Note: the PDK is modified. The flow below ran on IHP SG13G2 with a modified .lib file, in which the cells' delays, pin capacitances and power were randomly rescaled. The results are therefore not those of the original IHP SG13G2. The other PDK files (.lef, .gds, wire RC) are unchanged.

==> config.mk <==
export PLATFORM = ihp-sg13g2
export DESIGN_NAME = instr_load_mem_flat
export DESIGN_NICKNAME = d
export VERILOG_FILES = /design/src/rtl/instr_load_mem_pkg.sv /design/src/rtl/instr_load_mem_if.sv /design/src/rtl/instr_load_mem_ram.sv /design/src/rtl/instr_load_mem.sv /design/src/flat_wrapper.sv
export SDC_FILE = /design/constraint.sdc
export NUM_CORES = 2
export LEC_CHECK = 0
export BUFFER_PORTS_ARGS = -buffer_cell sg13g2_buf_4
export CORE_ASPECT_RATIO = 0.8
export CORE_UTILIZATION = 55
export DETAILED_ROUTE_END_ITERATION = 10
export GPL_TIMING_DRIVEN = 0
export LIB_FILES = /design/modified/sg13g2_stdcell_typ_1p20V_25C.lib
export PLACE_DENSITY = 0.83
export SLEW_MARGIN = 15
export SYNTH_ARGS = -nofsm -noshare
export SYNTH_HDL_FRONTEND = slang
export SYNTH_HIERARCHICAL = 1
export SYNTH_SLANG_ARGS = --single-unit
==> constraint.sdc <==
create_clock -name clk -period 2.7 [get_ports clk]
set_input_delay 0.405 -clock clk [delete_from_list [all_inputs] [get_ports clk]]
set_output_delay 0.405 -clock clk [all_outputs]
set_load 0.1 [all_outputs]
==> src/rtl/instr_load_mem_pkg.sv <==
// Shared definitions for the instruction load/fetch memory: FSM states,
// the default NOP word and the index-width helper.
package instr_mem_pkg;

  typedef enum logic [1:0] {
    IDLE = 2'b00,
    LOAD = 2'b01,
    RUN  = 2'b10
  } state_t;

  localparam logic [31:0] NOP_DEFAULT = 32'h0000_0000;

  function automatic int idx_width(input int depth);
    return $clog2(depth);
  endfunction

endpackage

==> src/rtl/instr_load_mem_if.sv <==
// Load/fetch bus of instr_load_mem. load_csum exists only when
// LOAD_CHECKSUM_EN is defined.
interface instr_load_mem_if #(
  parameter int DATA_W = 32,
  parameter int DEPTH  = 64,
  parameter int PC_W   = 32
);
  import instr_mem_pkg::*;

  localparam int CNT_W = idx_width(DEPTH) + 1;

  logic              LoadInstructions;
  logic              load_valid;
  logic [DATA_W-1:0] Instruction;
  logic              load_ready;
  logic              fetch_en;
  logic [PC_W-1:0]   fetch_pc;
  logic [DATA_W-1:0] instr_out;
  logic              instr_valid;
  logic [CNT_W-1:0]  instr_count;
  logic              load_full;
  logic              load_overflow;
  logic [1:0]        state_out;
`ifdef LOAD_CHECKSUM_EN
  logic [DATA_W-1:0] load_csum;
`endif

  modport master (
    output LoadInstructions, load_valid, Instruction, fetch_en, fetch_pc,
    input  load_ready, instr_out, instr_valid, instr_count, load_full,
           load_overflow, state_out
`ifdef LOAD_CHECKSUM_EN
    , input load_csum
`endif
  );

  modport slave (
    input  LoadInstructions, load_valid, Instruction, fetch_en, fetch_pc,
    output load_ready, instr_out, instr_valid, instr_count, load_full,
           load_overflow, state_out
`ifdef LOAD_CHECKSUM_EN
    , output load_csum
`endif
  );

endinterface

==> src/rtl/instr_load_mem_ram.sv <==
// Instruction storage: one write port, one registered read port.
// The array is deliberately left without reset.
module instr_ram #(
  parameter int DATA_W = 32,
  parameter int DEPTH  = 64,
  parameter int IW     = 6
) (
  input  logic              clk,
  input  logic              wr_en,
  input  logic [IW-1:0]     wr_addr,
  input  logic [DATA_W-1:0] wr_data,
  input  logic              rd_en,
  input  logic [IW-1:0]     rd_addr,
  output logic [DATA_W-1:0] rd_data
);

  logic [DATA_W-1:0] mem [DEPTH];

  always_ff @(posedge clk) begin
    if (wr_en) mem[wr_addr] <= wr_data;
    if (rd_en) rd_data <= mem[rd_addr];
  end

endmodule

==> src/rtl/instr_load_mem.sv <==
// Instruction store with load controller (IDLE/LOAD/RUN) and registered fetch.
// Define LOAD_CHECKSUM_EN to add the running XOR checksum load_csum.
module instr_load_mem
  import instr_mem_pkg::*;
#(
  parameter int                DATA_W   = 32,
  parameter int                DEPTH    = 64,
  parameter int                PC_W     = 32,
  parameter logic [DATA_W-1:0] NOP_WORD = DATA_W'(NOP_DEFAULT)
) (
  input logic              clk,
  input logic              Reset,
  instr_load_mem_if.slave  bus
);

  localparam int IW = idx_width(DEPTH);
  localparam int CW = IW + 1;

  state_t            state, next_state;
  logic [CW-1:0]     count;
  logic              overflow;
  logic              valid_q;
  logic              hit_q;
  logic              full, ready, accept, enter_load, fetch_go, hit;
  logic [IW-1:0]     fetch_idx;
  logic [DATA_W-1:0] rd_data;

  assign full       = (count == CW'(DEPTH));
  assign ready      = (state == LOAD) && !full;
  assign accept     = bus.load_valid && ready;
  assign enter_load = (state != LOAD) && bus.LoadInstructions;
  assign fetch_go   = (state == RUN) && bus.fetch_en;
  assign fetch_idx  = bus.fetch_pc[IW+1:2];
  assign hit        = ({1'b0, fetch_idx} < count) && (bus.fetch_pc[1:0] == 2'b00);

  always_ff @(posedge clk or negedge Reset) begin
    if (!Reset) state <= IDLE;
    else        state <= next_state;
  end

  always_comb begin
    next_state = state;
    case (state)
      IDLE:    if (bus.LoadInstructions)  next_state = LOAD;
      LOAD:    if (!bus.LoadInstructions) next_state = RUN;
      RUN:     if (bus.LoadInstructions)  next_state = LOAD;
      default: next_state = IDLE;
    endcase
  end

  // count doubles as the write pointer: both clear together and step together
  always_ff @(posedge clk or negedge Reset) begin
    if (!Reset) begin
      count    <= '0;
      overflow <= 1'b0;
    end else if (enter_load) begin
      count    <= '0;
      overflow <= 1'b0;
    end else begin
      if (accept) count <= count + 1'b1;
      if ((state == LOAD) && bus.load_valid && full) overflow <= 1'b1;
    end
  end

  // hit_q only moves on a fetch, so instr_out holds between requests
  always_ff @(posedge clk or negedge Reset) begin
    if (!Reset) begin
      valid_q <= 1'b0;
      hit_q   <= 1'b0;
    end else begin
      valid_q <= fetch_go;
      if (fetch_go) hit_q <= hit;
    end
  end

`ifdef LOAD_CHECKSUM_EN
  logic [DATA_W-1:0] csum;

  always_ff @(posedge clk or negedge Reset) begin
    if (!Reset)          csum <= '0;
    else if (enter_load) csum <= '0;
    else if (accept)     csum <= csum ^ bus.Instruction;
  end

  assign bus.load_csum = csum;
`endif

  instr_ram #(
    .DATA_W (DATA_W),
    .DEPTH  (DEPTH),
    .IW     (IW)
  ) u_ram (
    .clk     (clk),
    .wr_en   (accept),
    .wr_addr (count[IW-1:0]),
    .wr_data (bus.Instruction),
    .rd_en   (fetch_go),
    .rd_addr (fetch_idx),
    .rd_data (rd_data)
  );

  assign bus.load_ready    = ready;
  assign bus.instr_out     = hit_q ? rd_data : NOP_WORD;
  assign bus.instr_valid   = valid_q;
  assign bus.instr_count   = count;
  assign bus.load_full     = full;
  assign bus.load_overflow = overflow;
  assign bus.state_out     = state;

endmodule

==> src/flat_wrapper.sv <==
// flat-port wrapper written by rule: the top's interface ports become plain ports
module instr_load_mem_flat import instr_mem_pkg::*;
#(
  parameter int                DATA_W   = 32,
  parameter int                DEPTH    = 64,
  parameter int                PC_W     = 32,
  parameter logic [DATA_W-1:0] NOP_WORD = DATA_W'(NOP_DEFAULT)
)
  (clk, Reset, bus_LoadInstructions, bus_load_valid, bus_Instruction, bus_fetch_en, bus_fetch_pc, bus_load_ready, bus_instr_out, bus_instr_valid, bus_instr_count, bus_load_full, bus_load_overflow, bus_state_out);
  instr_load_mem_if #(.DATA_W(DATA_W), .DEPTH(DEPTH), .PC_W(PC_W)) bus_i ();
  input logic clk;
  input logic Reset;
  input wire logic [$bits(bus_i.LoadInstructions)-1:0] bus_LoadInstructions;
  input wire logic [$bits(bus_i.load_valid)-1:0] bus_load_valid;
  input wire logic [$bits(bus_i.Instruction)-1:0] bus_Instruction;
  input wire logic [$bits(bus_i.fetch_en)-1:0] bus_fetch_en;
  input wire logic [$bits(bus_i.fetch_pc)-1:0] bus_fetch_pc;
  output wire logic [$bits(bus_i.load_ready)-1:0] bus_load_ready;
  output wire logic [$bits(bus_i.instr_out)-1:0] bus_instr_out;
  output wire logic [$bits(bus_i.instr_valid)-1:0] bus_instr_valid;
  output wire logic [$bits(bus_i.instr_count)-1:0] bus_instr_count;
  output wire logic [$bits(bus_i.load_full)-1:0] bus_load_full;
  output wire logic [$bits(bus_i.load_overflow)-1:0] bus_load_overflow;
  output wire logic [$bits(bus_i.state_out)-1:0] bus_state_out;
  assign bus_i.LoadInstructions = bus_LoadInstructions;
  assign bus_i.load_valid = bus_load_valid;
  assign bus_i.Instruction = bus_Instruction;
  assign bus_i.fetch_en = bus_fetch_en;
  assign bus_i.fetch_pc = bus_fetch_pc;
  assign bus_load_ready = bus_i.load_ready;
  assign bus_instr_out = bus_i.instr_out;
  assign bus_instr_valid = bus_i.instr_valid;
  assign bus_instr_count = bus_i.instr_count;
  assign bus_load_full = bus_i.load_full;
  assign bus_load_overflow = bus_i.load_overflow;
  assign bus_state_out = bus_i.state_out;
  instr_load_mem #(.DATA_W(DATA_W), .DEPTH(DEPTH), .PC_W(PC_W), .NOP_WORD(NOP_WORD)) u_core (.clk(clk), .Reset(Reset), .bus(bus_i));
endmodule
==> ihp-sg13g2_excerpts/config.mk <==
# Some lines of ihp-sg13g2/config.mk
# A value set with ?= is a default, which the design's own settings replace.
export DONT_USE_CELLS += \
sg13g2_lgcp_1 \
sg13g2_sighold \
sg13g2_slgcp_1 \
sg13g2_dfrbp_2
export MIN_ROUTING_LAYER    ?= Metal2
export MAX_ROUTING_LAYER    ?= Metal5
==> ihp-sg13g2_excerpts/tech.lef <==
# Some lines of ihp-sg13g2/lef/sg13g2_tech.lef
LAYER Metal2
  TYPE ROUTING ;
  DIRECTION VERTICAL ;
  PITCH 0.48 ;
  WIDTH 0.20 ;
END Metal2
LAYER Metal3
  TYPE ROUTING ;
  DIRECTION HORIZONTAL ;
  PITCH 0.42 ;
  WIDTH 0.20 ;
END Metal3
LAYER Metal4
  TYPE ROUTING ;
  DIRECTION VERTICAL ;
  PITCH 0.48 ;
  WIDTH 0.20 ;
END Metal4
LAYER Metal5
  TYPE ROUTING ;
  DIRECTION HORIZONTAL ;
  PITCH 0.42 ;
  WIDTH 0.20 ;
END Metal5
# Some lines of ihp-sg13g2/lef/sg13g2_stdcell.lef
SITE CoreSite
  CLASS CORE ;
  SIZE 0.48 BY 3.78 ;
END CoreSite
==> ihp-sg13g2_excerpts/setRC.tcl <==
# Some lines of ihp-sg13g2/setRC.tcl
# Resistance in kohm and capacitance in pF, per um of wire. Final timing uses extracted values instead.
set_layer_rc -layer Metal2 -resistance 2.53519E-03 -capacitance 1.69121E-04
set_layer_rc -layer Metal3 -resistance 1.54329E-03 -capacitance 1.82832E-04
set_layer_rc -layer Metal4 -resistance 6.31424E-04 -capacitance 1.66454E-04
set_layer_rc -layer Metal5 -resistance 6.84051E-04 -capacitance 8.57431E-05
set_wire_rc -signal -resistance 2.07259E-03 -capacitance 1.73072E-04
set_wire_rc -clock -resistance 2.48603E-03 -capacitance 1.44812E-04
==> ihp-sg13g2_excerpts/modified/cells.lib <==
/* modified .lib (not the original values) */
/* Excerpt of the modified library that the flow read. Cells: for some kinds of gate, the type with
   the most instances after synthesis. It also covers part of the worst setup path after layout.
   Some of that path's arcs have their delay table, with only the index points near the path's slews
   and loads. Where several tables fit an arc's edges, the slowest sets its delay; tables that set
   no delay on this path are left out. Further tables are examples, with their first few index
   points only. Other cells, attributes and tables are omitted. */
/* /design/modified/sg13g2_stdcell_typ_1p20V_25C.lib (modified) */
library (sg13g2_stdcell_typ_1p20V_25C) {
  delay_model : table_lookup;
  capacitive_load_unit (1,pf);
  leakage_power_unit : "1pW";
  time_unit : "1ns";
  voltage_unit : "1V";
  input_threshold_pct_fall : 50;
  input_threshold_pct_rise : 50;
  nom_voltage : 1.2;
  output_threshold_pct_fall : 50;
  output_threshold_pct_rise : 50;
  slew_lower_threshold_pct_fall : 20;
  slew_lower_threshold_pct_rise : 20;
  slew_upper_threshold_pct_fall : 80;
  slew_upper_threshold_pct_rise : 80;
  power_lut_template (POWER_7x7ds1) {
    variable_1 : input_transition_time;
    variable_2 : total_output_net_capacitance;
  }
  lu_table_template (TIMING_DELAY_7x7ds1) {
    variable_1 : input_net_transition;
    variable_2 : total_output_net_capacitance;
  }
  power_lut_template (passive_POWER_7x1ds1) {
    variable_1 : input_transition_time;
  }
  cell (sg13g2_a21oi_1) {
    area : 9.072;
    cell_leakage_power : 72.1205;
    pin (Y) {
      direction : "output";
      function : "!((A1*A2)+B1)";
    }
    pin (A1) {
      direction : "input";
      capacitance : 0.00319476;
      rise_capacitance : 0.00316508;
      fall_capacitance : 0.00322444;
    }
    pin (A2) {
      direction : "input";
      capacitance : 0.00323246;
      rise_capacitance : 0.00328157;
      fall_capacitance : 0.00318335;
    }
    pin (B1) {
      direction : "input";
      capacitance : 0.00305099;
      rise_capacitance : 0.00312573;
      fall_capacitance : 0.00297626;
    }
  }
  cell (sg13g2_a221oi_1) {
    area : 14.5152;
    pin (Y) {
      direction : "output";
      function : "!((A1*A2)+(B1*B2)+C1)";
      timing () {
        related_pin : "C1";
        timing_sense : negative_unate;
        timing_type : combinational;
        when : "(A1 * !A2 * !B1 * !B2)";
        cell_fall (TIMING_DELAY_7x7ds1) {
          index_1 ("0.3294, 0.6408");
          index_2 ("0.001, 0.0234");
          values ( \
            "0.132237, 0.342154", \
            "0.169478, 0.467125" \
          );
        }
      }
    }
    pin (A1) {
      direction : "input";
      capacitance : 0.00314454;
      rise_capacitance : 0.00311773;
      fall_capacitance : 0.00317136;
    }
    pin (A2) {
      direction : "input";
      capacitance : 0.00318262;
      rise_capacitance : 0.00323381;
      fall_capacitance : 0.00313144;
    }
    pin (B1) {
      direction : "input";
      capacitance : 0.0031;
      rise_capacitance : 0.00309118;
      fall_capacitance : 0.00310882;
    }
    pin (B2) {
      direction : "input";
      capacitance : 0.00320183;
      rise_capacitance : 0.00327036;
      fall_capacitance : 0.0031333;
    }
    pin (C1) {
      direction : "input";
      capacitance : 0.00302725;
      rise_capacitance : 0.00310937;
      fall_capacitance : 0.00294514;
    }
  }
  cell (sg13g2_and2_1) {
    area : 9.072;
    cell_leakage_power : 145.867;
    pin (X) {
      direction : "output";
      function : "(A*B)";
      timing () {
        related_pin : "A";
        timing_sense : positive_unate;
        timing_type : combinational;
        cell_rise (TIMING_DELAY_7x7ds1) {
          index_1 ("0.0186, 0.0966, 0.174");
          index_2 ("0.001, 0.0234, 0.039");
          values ( \
            "0.0656345, 0.133731, 0.176997", \
            "0.0975023, 0.166563, 0.209753", \
            "0.118415, 0.188293, 0.231708" \
          );
        }
      }
    }
    pin (A) {
      direction : "input";
      capacitance : 0.00310192;
      rise_capacitance : 0.00310413;
      fall_capacitance : 0.0030997;
    }
    pin (B) {
      direction : "input";
      capacitance : 0.00309407;
      rise_capacitance : 0.00315919;
      fall_capacitance : 0.00302894;
    }
  }
  cell (sg13g2_buf_2) {
    area : 9.072;
    pin (X) {
      direction : "output";
      function : "A";
      timing () {
        related_pin : "A";
        timing_sense : positive_unate;
        timing_type : combinational;
        cell_rise (TIMING_DELAY_7x7ds1) {
          index_1 ("0.0186, 0.0966");
          index_2 ("0.1296, 0.216");
          values ( \
            "0.278206, 0.416662", \
            "0.322392, 0.460582" \
          );
        }
      }
    }
    pin (A) {
      direction : "input";
      capacitance : 0.00395508;
      rise_capacitance : 0.00402113;
      fall_capacitance : 0.00388904;
    }
  }
  cell (sg13g2_buf_8) {
    area : 23.5872;
    cell_leakage_power : 505.664;
    pin (X) {
      direction : "output";
      function : "A";
      internal_power () {
        related_pin : "A";
        rise_power (POWER_7x7ds1) {
          index_1 ("0.0186, 0.0966");
          index_2 ("0.001, 0.1872, 0.312");
          values ( \
            "0.0291557, 0.0324903, 0.0326589", \
            "0.0285814, 0.0308888, 0.0316866" \
          );
        }
      }
    }
    pin (A) {
      direction : "input";
      capacitance : 0.0129343;
      rise_capacitance : 0.0131504;
      fall_capacitance : 0.0127183;
    }
  }
  cell (sg13g2_dfrbpq_1) {
    area : 48.9888;
    cell_leakage_power : 321.625;
    pin (Q) {
      direction : "output";
      function : "IQ";
      timing () {
        related_pin : "CLK";
        timing_sense : non_unate;
        timing_type : rising_edge;
        cell_rise (TIMING_DELAY_7x7ds1) {
          index_1 ("0.0186, 0.0966, 0.174");
          index_2 ("0.001, 0.0234, 0.039");
          values ( \
            "0.198516, 0.281376, 0.336387", \
            "0.246231, 0.329822, 0.38498", \
            "0.278831, 0.362268, 0.417412" \
          );
        }
      }
    }
    pin (CLK) {
      direction : "input";
      capacitance : 0.00276968;
      rise_capacitance : 0.00296935;
      fall_capacitance : 0.00253673;
      internal_power () {
        rise_power (passive_POWER_7x1ds1) {
          index_1 ("0.0186, 0.0966, 0.174");
          values ( \
            "0.00740136, 0.00714254, 0.00716022" \
          );
        }
      }
    }
    pin (D) {
      direction : "input";
      capacitance : 0.00141962;
      rise_capacitance : 0.00140953;
      fall_capacitance : 0.00142972;
    }
    pin (RESET_B) {
      direction : "input";
      capacitance : 0.00508666;
      rise_capacitance : 0.00509659;
      fall_capacitance : 0.00507838;
    }
    ff (IQ,IQN) {
      clear : "RESET_B'";
      clocked_on : "CLK";
      next_state : "D";
    }
  }
  cell (sg13g2_inv_1) {
    area : 5.4432;
    cell_leakage_power : 44.1022;
    pin (Y) {
      direction : "output";
      function : "!(A)";
      timing () {
        related_pin : "A";
        timing_sense : negative_unate;
        timing_type : combinational;
        cell_rise (TIMING_DELAY_7x7ds1) {
          index_1 ("0.0186, 0.0966");
          index_2 ("0.001, 0.0234, 0.039");
          values ( \
            "0.0275567, 0.113762, 0.171704", \
            "0.0533768, 0.170688, 0.230938" \
          );
        }
      }
    }
    pin (A) {
      direction : "input";
      capacitance : 0.00349829;
      rise_capacitance : 0.00356142;
      fall_capacitance : 0.00343517;
    }
  }
  cell (sg13g2_mux2_1) {
    area : 18.144;
    cell_leakage_power : 273.436;
    pin (X) {
      direction : "output";
      function : "(!S*A0)+(S*A1)";
      internal_power () {
        related_pin : "S";
        rise_power (POWER_7x7ds1) {
          index_1 ("0.0186, 0.0966");
          index_2 ("0.001, 0.0234");
          values ( \
            "0.00780602, 0.00813334", \
            "0.00772747, 0.00803819" \
          );
        }
      }
    }
    pin (A0) {
      direction : "input";
      capacitance : 0.0030308;
      rise_capacitance : 0.00307708;
      fall_capacitance : 0.00298451;
    }
    pin (A1) {
      direction : "input";
      capacitance : 0.00314422;
      rise_capacitance : 0.00319032;
      fall_capacitance : 0.00309813;
    }
    pin (S) {
      direction : "input";
      capacitance : 0.00550484;
      rise_capacitance : 0.00555528;
      fall_capacitance : 0.00545439;
    }
  }
  cell (sg13g2_mux4_1) {
    area : 38.1024;
    pin (X) {
      direction : "output";
      function : "(A0*(!S0*!S1))+(A1*(S0*!S1))+(A2*(!S0*S1))+(A3*(S0*S1))";
      timing () {
        related_pin : "S1";
        timing_sense : negative_unate;
        timing_type : combinational;
        when : "(A0 * !A2 * !S0)";
        cell_fall (TIMING_DELAY_7x7ds1) {
          index_1 ("0.0966, 0.174, 0.3294");
          index_2 ("0.001, 0.0234, 0.039");
          values ( \
            "0.146013, 0.227278, 0.268025", \
            "0.168378, 0.249163, 0.289522", \
            "0.199298, 0.279876, 0.320006" \
          );
        }
      }
    }
    pin (A0) {
      direction : "input";
      capacitance : 0.00303282;
      rise_capacitance : 0.00308021;
      fall_capacitance : 0.00298542;
    }
    pin (A1) {
      direction : "input";
      capacitance : 0.00300812;
      rise_capacitance : 0.0030526;
      fall_capacitance : 0.00296364;
    }
    pin (A2) {
      direction : "input";
      capacitance : 0.00303134;
      rise_capacitance : 0.00307685;
      fall_capacitance : 0.00298584;
    }
    pin (A3) {
      direction : "input";
      capacitance : 0.00309866;
      rise_capacitance : 0.0031429;
      fall_capacitance : 0.00305442;
    }
    pin (S0) {
      direction : "input";
      capacitance : 0.00899117;
      rise_capacitance : 0.0107154;
      fall_capacitance : 0.00726692;
    }
    pin (S1) {
      direction : "input";
      capacitance : 0.00546967;
      rise_capacitance : 0.0055299;
      fall_capacitance : 0.00540945;
    }
  }
  cell (sg13g2_nand2_1) {
    area : 7.2576;
    cell_leakage_power : 49.5598;
    pin (Y) {
      direction : "output";
      function : "!(A*B)";
      timing () {
        related_pin : "A";
        timing_sense : negative_unate;
        timing_type : combinational;
        cell_rise (TIMING_DELAY_7x7ds1) {
          index_1 ("0.0186, 0.0966");
          index_2 ("0.001, 0.0234, 0.039");
          values ( \
            "0.0220365, 0.0842545, 0.126193", \
            "0.0423944, 0.125628, 0.169062" \
          );
        }
      }
    }
    pin (A) {
      direction : "input";
      capacitance : 0.00409802;
      rise_capacitance : 0.00415725;
      fall_capacitance : 0.00403879;
    }
    pin (B) {
      direction : "input";
      capacitance : 0.00422893;
      rise_capacitance : 0.00439636;
      fall_capacitance : 0.00406148;
    }
  }
  cell (sg13g2_nor2_1) {
    area : 7.2576;
    cell_leakage_power : 43.9495;
    pin (Y) {
      direction : "output";
      function : "!(A+B)";
      timing () {
        related_pin : "B";
        timing_sense : negative_unate;
        timing_type : combinational;
        cell_rise (TIMING_DELAY_7x7ds1) {
          index_1 ("0.0186, 0.0966");
          index_2 ("0.001, 0.0234");
          values ( \
            "0.0549377, 0.26022", \
            "0.0903934, 0.314941" \
          );
        }
      }
    }
    pin (A) {
      direction : "input";
      capacitance : 0.00297987;
      rise_capacitance : 0.00295194;
      fall_capacitance : 0.0030078;
    }
    pin (B) {
      direction : "input";
      capacitance : 0.00286068;
      rise_capacitance : 0.00293291;
      fall_capacitance : 0.00278843;
    }
  }
  cell (sg13g2_o21ai_1) {
    area : 9.072;
    cell_leakage_power : 130.439;
    pin (Y) {
      direction : "output";
      function : "!((A1+A2)*B1)";
      timing () {
        related_pin : "A1";
        timing_sense : negative_unate;
        timing_type : combinational;
        cell_rise (TIMING_DELAY_7x7ds1) {
          index_1 ("0.0186, 0.0966");
          index_2 ("0.001, 0.0234");
          values ( \
            "0.0782046, 0.261644", \
            "0.111558, 0.299557" \
          );
        }
      }
    }
    pin (A1) {
      direction : "input";
      capacitance : 0.00384357;
      rise_capacitance : 0.00394917;
      fall_capacitance : 0.00373797;
    }
    pin (A2) {
      direction : "input";
      capacitance : 0.00380828;
      rise_capacitance : 0.0040214;
      fall_capacitance : 0.00359517;
    }
    pin (B1) {
      direction : "input";
      capacitance : 0.00365898;
      rise_capacitance : 0.00376157;
      fall_capacitance : 0.00355639;
    }
  }
  cell (sg13g2_or2_1) {
    area : 9.072;
    cell_leakage_power : 121.789;
    pin (X) {
      direction : "output";
      function : "(A+B)";
      timing () {
        related_pin : "A";
        timing_sense : positive_unate;
        timing_type : combinational;
        cell_rise (TIMING_DELAY_7x7ds1) {
          index_1 ("0.0186, 0.0966, 0.174");
          index_2 ("0.001, 0.0234");
          values ( \
            "0.0817317, 0.177394", \
            "0.135619, 0.232041", \
            "0.170371, 0.268053" \
          );
        }
      }
    }
    pin (A) {
      direction : "input";
      capacitance : 0.002765;
      rise_capacitance : 0.00275442;
      fall_capacitance : 0.00277557;
    }
    pin (B) {
      direction : "input";
      capacitance : 0.00257277;
      rise_capacitance : 0.00263084;
      fall_capacitance : 0.0025147;
    }
  }
  cell (sg13g2_tiehi) {
    area : 7.2576;
    cell_leakage_power : 37.1623;
    pin (L_HI) {
      direction : "output";
      function : "1";
    }
  }
  cell (sg13g2_xor2_1) {
    area : 14.5152;
    cell_leakage_power : 105.346;
    pin (X) {
      direction : "output";
      function : "(A^B)";
      timing () {
        related_pin : "A";
        timing_sense : non_unate;
        timing_type : combinational;
        cell_rise (TIMING_DELAY_7x7ds1) {
          index_1 ("0.0186, 0.0966, 0.174");
          index_2 ("0.001, 0.0234");
          values ( \
            "0.0763441, 0.247867", \
            "0.113541, 0.290897", \
            "0.136305, 0.327119" \
          );
        }
      }
    }
    pin (A) {
      direction : "input";
      capacitance : 0.00666451;
      rise_capacitance : 0.00674383;
      fall_capacitance : 0.00658518;
    }
    pin (B) {
      direction : "input";
      capacitance : 0.00595731;
      rise_capacitance : 0.00605145;
      fall_capacitance : 0.00586316;
    }
  }
}
# results with the modified .lib
# The excerpt's cells in the synthesized netlist
[synth_cell_usage] cell_type="mux2_1" count=2141 total_area_um2=38846.3
[synth_cell_usage] cell_type="dfrbpq_1" count=2092 total_area_um2=102484.6
[synth_cell_usage] cell_type="mux4_1" count=545 total_area_um2=20765.8
[synth_cell_usage] cell_type="buf_8" count=240 total_area_um2=5660.9
[synth_cell_usage] cell_type="nor2_1" count=113 total_area_um2=820.1
[synth_cell_usage] cell_type="o21ai_1" count=92 total_area_um2=834.6
[synth_cell_usage] cell_type="a21oi_1" count=59 total_area_um2=535.2
[synth_cell_usage] cell_type="nand2_1" count=57 total_area_um2=413.7
[synth_cell_usage] cell_type="buf_2" count=51 total_area_um2=462.7
[synth_cell_usage] cell_type="and2_1" count=42 total_area_um2=381.0
[synth_cell_usage] cell_type="or2_1" count=25 total_area_um2=226.8
[synth_cell_usage] cell_type="a221oi_1" count=16 total_area_um2=232.2
[synth_cell_usage] cell_type="inv_1" count=8 total_area_um2=43.5
[synth_cell_usage] cell_type="xor2_1" count=4 total_area_um2=58.1
[synth_cell_usage] cell_type="tiehi" count=1 total_area_um2=7.3
[synth_cell_usage] cell_type="types not in the excerpt (25)" count=729 total_area_um2=8401.4
[synth_cell_usage] cell_type="total" count=6215 total_area_um2=180174.3

# Worst setup path after layout, arc by arc
# Extracted parasitics: loads include the wires, and delays are computed at the effective capacitance, not at the whole load.
[layout_launch] path_type="input to register" input_arrival_ns=0.4050
[layout_arcs] cell_type="buf_4" pins="A to X" edge_in_out="rise to rise" wire_delay_in_ns=0.0002 input_transition_ns=0.0003 fanout=2 output_load_pF=0.0355 arc_delay_ns=0.1021 out_arrival_ns=0.5072
[layout_arcs] cell_type="buf_16" pins="A to X" edge_in_out="rise to rise" wire_delay_in_ns=0.0008 input_transition_ns=0.0571 fanout=6 output_load_pF=0.1180 arc_delay_ns=0.1098 out_arrival_ns=0.6178
[layout_arcs] cell_type="buf_16" pins="A to X" edge_in_out="rise to rise" wire_delay_in_ns=0.0064 input_transition_ns=0.0510 fanout=3 output_load_pF=0.0548 arc_delay_ns=0.0944 out_arrival_ns=0.7186
[layout_arcs] cell_type="buf_4" pins="A to X" edge_in_out="rise to rise" wire_delay_in_ns=0.0007 input_transition_ns=0.0324 fanout=8 output_load_pF=0.1567 arc_delay_ns=0.2198 out_arrival_ns=0.9391
[layout_arcs] cell_type="buf_8" pins="A to X" edge_in_out="rise to rise" wire_delay_in_ns=0.0047 input_transition_ns=0.1931 fanout=3 output_load_pF=0.0419 arc_delay_ns=0.1601 out_arrival_ns=1.1039
[layout_arcs] cell_type="buf_4" pins="A to X" edge_in_out="rise to rise" wire_delay_in_ns=0.0002 input_transition_ns=0.0465 fanout=8 output_load_pF=0.2074 arc_delay_ns=0.2699 out_arrival_ns=1.3740
[layout_arcs] cell_type="buf_8" pins="A to X" edge_in_out="rise to rise" wire_delay_in_ns=0.0018 input_transition_ns=0.2510 fanout=3 output_load_pF=0.0952 arc_delay_ns=0.2004 out_arrival_ns=1.5762
[layout_arcs] cell_type="buf_2" pins="A to X" edge_in_out="rise to rise" wire_delay_in_ns=0.0011 input_transition_ns=0.0755 fanout=8 output_load_pF=0.1818 arc_delay_ns=0.3818 out_arrival_ns=1.9591
[layout_arcs] cell_type="buf_8" pins="A to X" edge_in_out="rise to rise" wire_delay_in_ns=0.0022 input_transition_ns=0.4307 fanout=3 output_load_pF=0.0783 arc_delay_ns=0.2332 out_arrival_ns=2.1945
[layout_arcs] cell_type="buf_4" pins="A to X" edge_in_out="rise to rise" wire_delay_in_ns=0.0003 input_transition_ns=0.0739 fanout=8 output_load_pF=0.2181 arc_delay_ns=0.2957 out_arrival_ns=2.4906
[layout_arcs] cell_type="mux4_1" pins="S1 to X" edge_in_out="rise to fall" wire_delay_in_ns=0.0007 input_transition_ns=0.2635 fanout=1 output_load_pF=0.0194 arc_delay_ns=0.2520 out_arrival_ns=2.7433
[layout_arcs] cell_type="mux4_1" pins="A2 to X" edge_in_out="fall to fall" wire_delay_in_ns=0.0004 input_transition_ns=0.0950 fanout=1 output_load_pF=0.0067 arc_delay_ns=0.2284 out_arrival_ns=2.9722
[layout_arcs] cell_type="nor2_1" pins="B to Y" edge_in_out="fall to rise" wire_delay_in_ns=0.0001 input_transition_ns=0.0508 fanout=1 output_load_pF=0.0198 arc_delay_ns=0.2486 out_arrival_ns=3.2209
[layout_arcs] cell_type="a221oi_1" pins="C1 to Y" edge_in_out="rise to fall" wire_delay_in_ns=0.0006 input_transition_ns=0.4049 fanout=1 output_load_pF=0.0034 arc_delay_ns=0.1660 out_arrival_ns=3.3875
[layout_path_end] t_arrival_ns=3.3876 required_ns=3.0806 setup_slack_ns=-0.3070

# results with the modified .lib
==> impl_results.md <==
* Top-area cell type share of the netlist area at 0.5688
* GPL Wtd Cong at 0.5883
* RSZ-0062 raised after global routing: yes
* Setup TNS at -3.161 ns
* Hold WS at 0.1464 ns
* Largest net degree at the start of global routing at 17
* Final setup vio count at 26
* Crit start category: primary input
* Crit Reg-Reg Startpoint: u_core/bus.instr_count[2]$_DFFE_PN0P_
* Post-Synthesis Cells at 6,215
* Syn avg cell area at 28.99 um^2
* Total Routing Usage GR at 0.2044
* Worst Skew at 0.02331 ns
* First-pass GRT wire length at 774.1 mm
* VDD IR-drop max at 5.580 mV
* Seq/Total Area, Yosys at 0.5688
* Vias in the first global route at 66,306
* Worst rel slew slack at 0.6497
* Initial antenna violation count at 8
* Pwr/cell area at 273.7 nW/um^2
* Inserted Clock Buffers at 343
* Violated checks: fanout limit, setup timing
* DRT iter0 DRCs at 7,206
* Total chip power at 61.08 mW
* Clock-pin slew on the worst setup and hold paths at 0.03 ns
* Total wire length at 604.3 mm
* Vias per inst at 7.241
* CTS tree: built
* CTS Sinks at 2,092
* Via Count at 68,039
* Die H at 546.9 um
* Post-route insts no fill at 9,396
* Starting Density at 0.5522
* Worst r2r path cells at 10
* Min-Delay Path Depth at 2
* Synth Cell Area at 180,200 um^2
* Antenna Nets Post-Route at 0
* Hold crit path type: primary input to register
* Critical Path AT at 3.39 ns
* Crit Path Category: primary input to register
* Synth area leaders: dfrbpq_1 (57%), mux2_1 (22%), mux4_1 (12%)
* Number of library cell types mapped by synthesis at 40
* Metal4 wire len at 68.42 mm
* WL Metal3 at 281.2 mm
* Biggest area consumer among synthesized cells: dfrbpq_1
* Row cnt at 135
* Clk Tree Root Cell: buf_16
* # H-tree levels at 6
* Final worst slack at -0.3070 ns
* WHS Endpoint: u_core/u_ram/mem[2][15]$_DFFE_PP_
* Max frequency at 0.3326 GHz
* Max-fanout violation count at 2
* Io pins at 114
* Final Cycle Share at 1.114
* CP max FO at 8
* Final Max Slew Viols at 0
* Worst R2R Setup Slack at 0.03 ns
* Core Footprint at 326,300 um^2
* DRC viols at 0
* IO Port Bufs at 57
* Metal2 wire length at 237.5 mm
* Wire per inst at 64.31 um
* Ratio of cells with drive above 1 in the final layout at 0.1452
* Status: finished with violations
* Worst Max-Slew Pin Slew at 0.8782 ns
* Net count, final at 9,445
* Placed cell count at 8,953
* Critical Path RT at 3.08 ns
* Leakage at 5852 nW
* Clock Path Buffers at 4
* R2r endpoint: u_core/u_ram/mem[13][6]$_DFFE_PP_
* #FFs+latches synth at 2,092
* MaxCap Viol Count at 0
* Hold path start: bus_Instruction[15]
* Final core utilization at 0.6841
* Hold Fails Final Rpt at 0
* Die area at 369,100 um^2
* GR Overflow Total at 0
* CP Capture Type: register
* Area grow syn2layout at 23.88%
* Synth warn at 5
* DPL Wire Length at 467.5 mm
* Tapcells at 0
* Clock latency at the later pin of the worst-skew pair at 0.63 ns
* Die Span X at 674.9 um
* Min Clock Period, post-route at 3.007 ns
* 1st-pass router iterations at 7
==> where the power goes <==
| group | internal (mW) | total (mW) | switching, mW |
|---|---|---|---|
| logic | 1.74 | 4.56 | 2.81 |
| registers | 28.9 | 29.3 | 0.402 |
| clock network | 15.4 | 27.2 | 11.8 |
| total | 46.1 | 61.1 | 15.0 |
==> sequential cells by signal, summed over array words and instances (netlist names) <==
name	flops
u_core/u_ram/mem	2048
u_core/bus.instr_count	7
u_core/hit_q	1
u_core/bus.instr_valid	1
u_core/bus.load_overflow	1
u_core/bus.state_out	2
u_core/u_ram/rd_data	32
==> cells in the mapped netlist, drive strengths merged <==
cell,instances
inv,12
nor4,20
dfrbpq,2092
nand4,14
nand3b,8
a221oi,16
or2,25
mux4,545
nor3,30
tiehi,1
mux2,2141
nand3,38
and2,42
and3,2
buf,699
a21o,2
o21ai,92
nand2,63
nor2,159
xnor2,3
xor2,4
a22oi,28
or3,6
a21oi,62
nor2b,55
nand2b,56
==> critical path, stage by stage <==
cell and delay, ns:
buf_4 0.10, buf_16 0.11, buf_16 0.09, buf_4 0.22, buf_8 0.16, buf_4 0.27, buf_8 0.20, buf_2 0.38
buf_8 0.23, buf_4 0.30, mux4_1 0.25, mux4_1 0.23, nor2_1 0.25, a221oi_1 0.17
==> layout by cell type (no fill, tap or decap), types with 11 or more instances in the layout <==
master	Yosys	routed
nand2_1	57	49
buf_8	240	305
buf_16	24	487
or2_1	25	25
nor2b_1	52	50
tiehi	1	2080
dfrbpq_1	2092	2082
nand2_2	6	14
mux4_1	545	545
dlygate4sd3_1	0	14
buf_2	51	206
nand2b_1	54	54
a22oi_1	28	28
mux2_1	2141	2141
nor2_1	113	107
nand4_1	14	14
buf_4	153	249
nor2_2	46	52
a221oi_1	16	16
o21ai_1	92	92
buf_1	231	537
nor4_2	15	15
a21oi_2	3	11
nor3_1	29	29
and2_1	42	41
nand3_1	38	38
a21oi_1	59	51
==> kinds of logic after synthesis <==
logic type / count (synthesis) / share of synthesized area
other: 1 / 0.00004028
AOI/OAI and AO/OA: 200 / 0.01096
and+or+nand+nor: 518 / 0.02663
DFF: 2092 / 0.5688
buffers and inverters: 711 / 0.06214
muxes: 2686 / 0.3309
xor gates and xnor gates: 7 / 0.0005639
==> routing by layer <==
metal   share of wire  global-route usage  up-vias
Metal5          0.028             0.01709        -
Metal4           0.11             0.05509      557
Metal3           0.47              0.3505     4511
Metal2           0.39              0.4005    33543
Metal1              -                   -    29428
==> per-stage QoR <==
stage / worst slack, ns / area, um^2
final: -0.3070 / 223200
after global routing: -0.1785 / 223200
after CTS: -0.06087 / 222600
after detailed placement: -4.750 / 203000
after global placement: -1.009 / 198600
after floorplan: -0.9285 / 197800
==> layout make-up <==
cell class / count / area (um^2)
Multi-Input combinational cell: 3411 / 66590
Antenna cell: 3 / 16.33
Buffer: 698 / 13860
Fill cell: 12682 / 103100
Clock buffer: 362 / 16400
Sequential cell: 2092 / 102500
Inverter: 12 / 99.79
Tie cell: 2080 / 15100
Timing Repair Buffer: 738 / 8633
==> repair_timing <==
action	4_1_cts	5_1_grt
hold endpoints to repair	24	0
pin swaps	21	15
setup buffers	48	21
gates cloned	0	0
setup endpoints to repair	1874	1269
gates resized for setup	561	121
hold buffers	14	0
==> how the worst max path moves through the flow <==
stage | cells after the start | to | start | slack [ns]
global route | 15 | u_core/u_ram/rd_data[14]$_DFFE_PP_ | bus_fetch_pc[3] | -0.18
floorplan | 12 | u_core/u_ram/mem[2][10]$_DFFE_PP_ | u_core/bus.instr_count[1]$_DFFE_PN0P_ | -0.93
CTS | 13 | u_core/u_ram/rd_data[14]$_DFFE_PP_ | bus_fetch_pc[4] | -0.06
global placement | 8 | u_core/u_ram/rd_data[14]$_DFFE_PP_ | u_core/bus.state_out[1]$_DFFE_PN0P_ | -1.01
detailed placement | 16 | u_core/u_ram/rd_data[23]$_DFFE_PP_ | bus_fetch_pc[4] | -4.75
finish | 14 | u_core/u_ram/rd_data[14]$_DFFE_PP_ | bus_fetch_pc[2] | -0.31
Power figures use the tool's default switching activity.
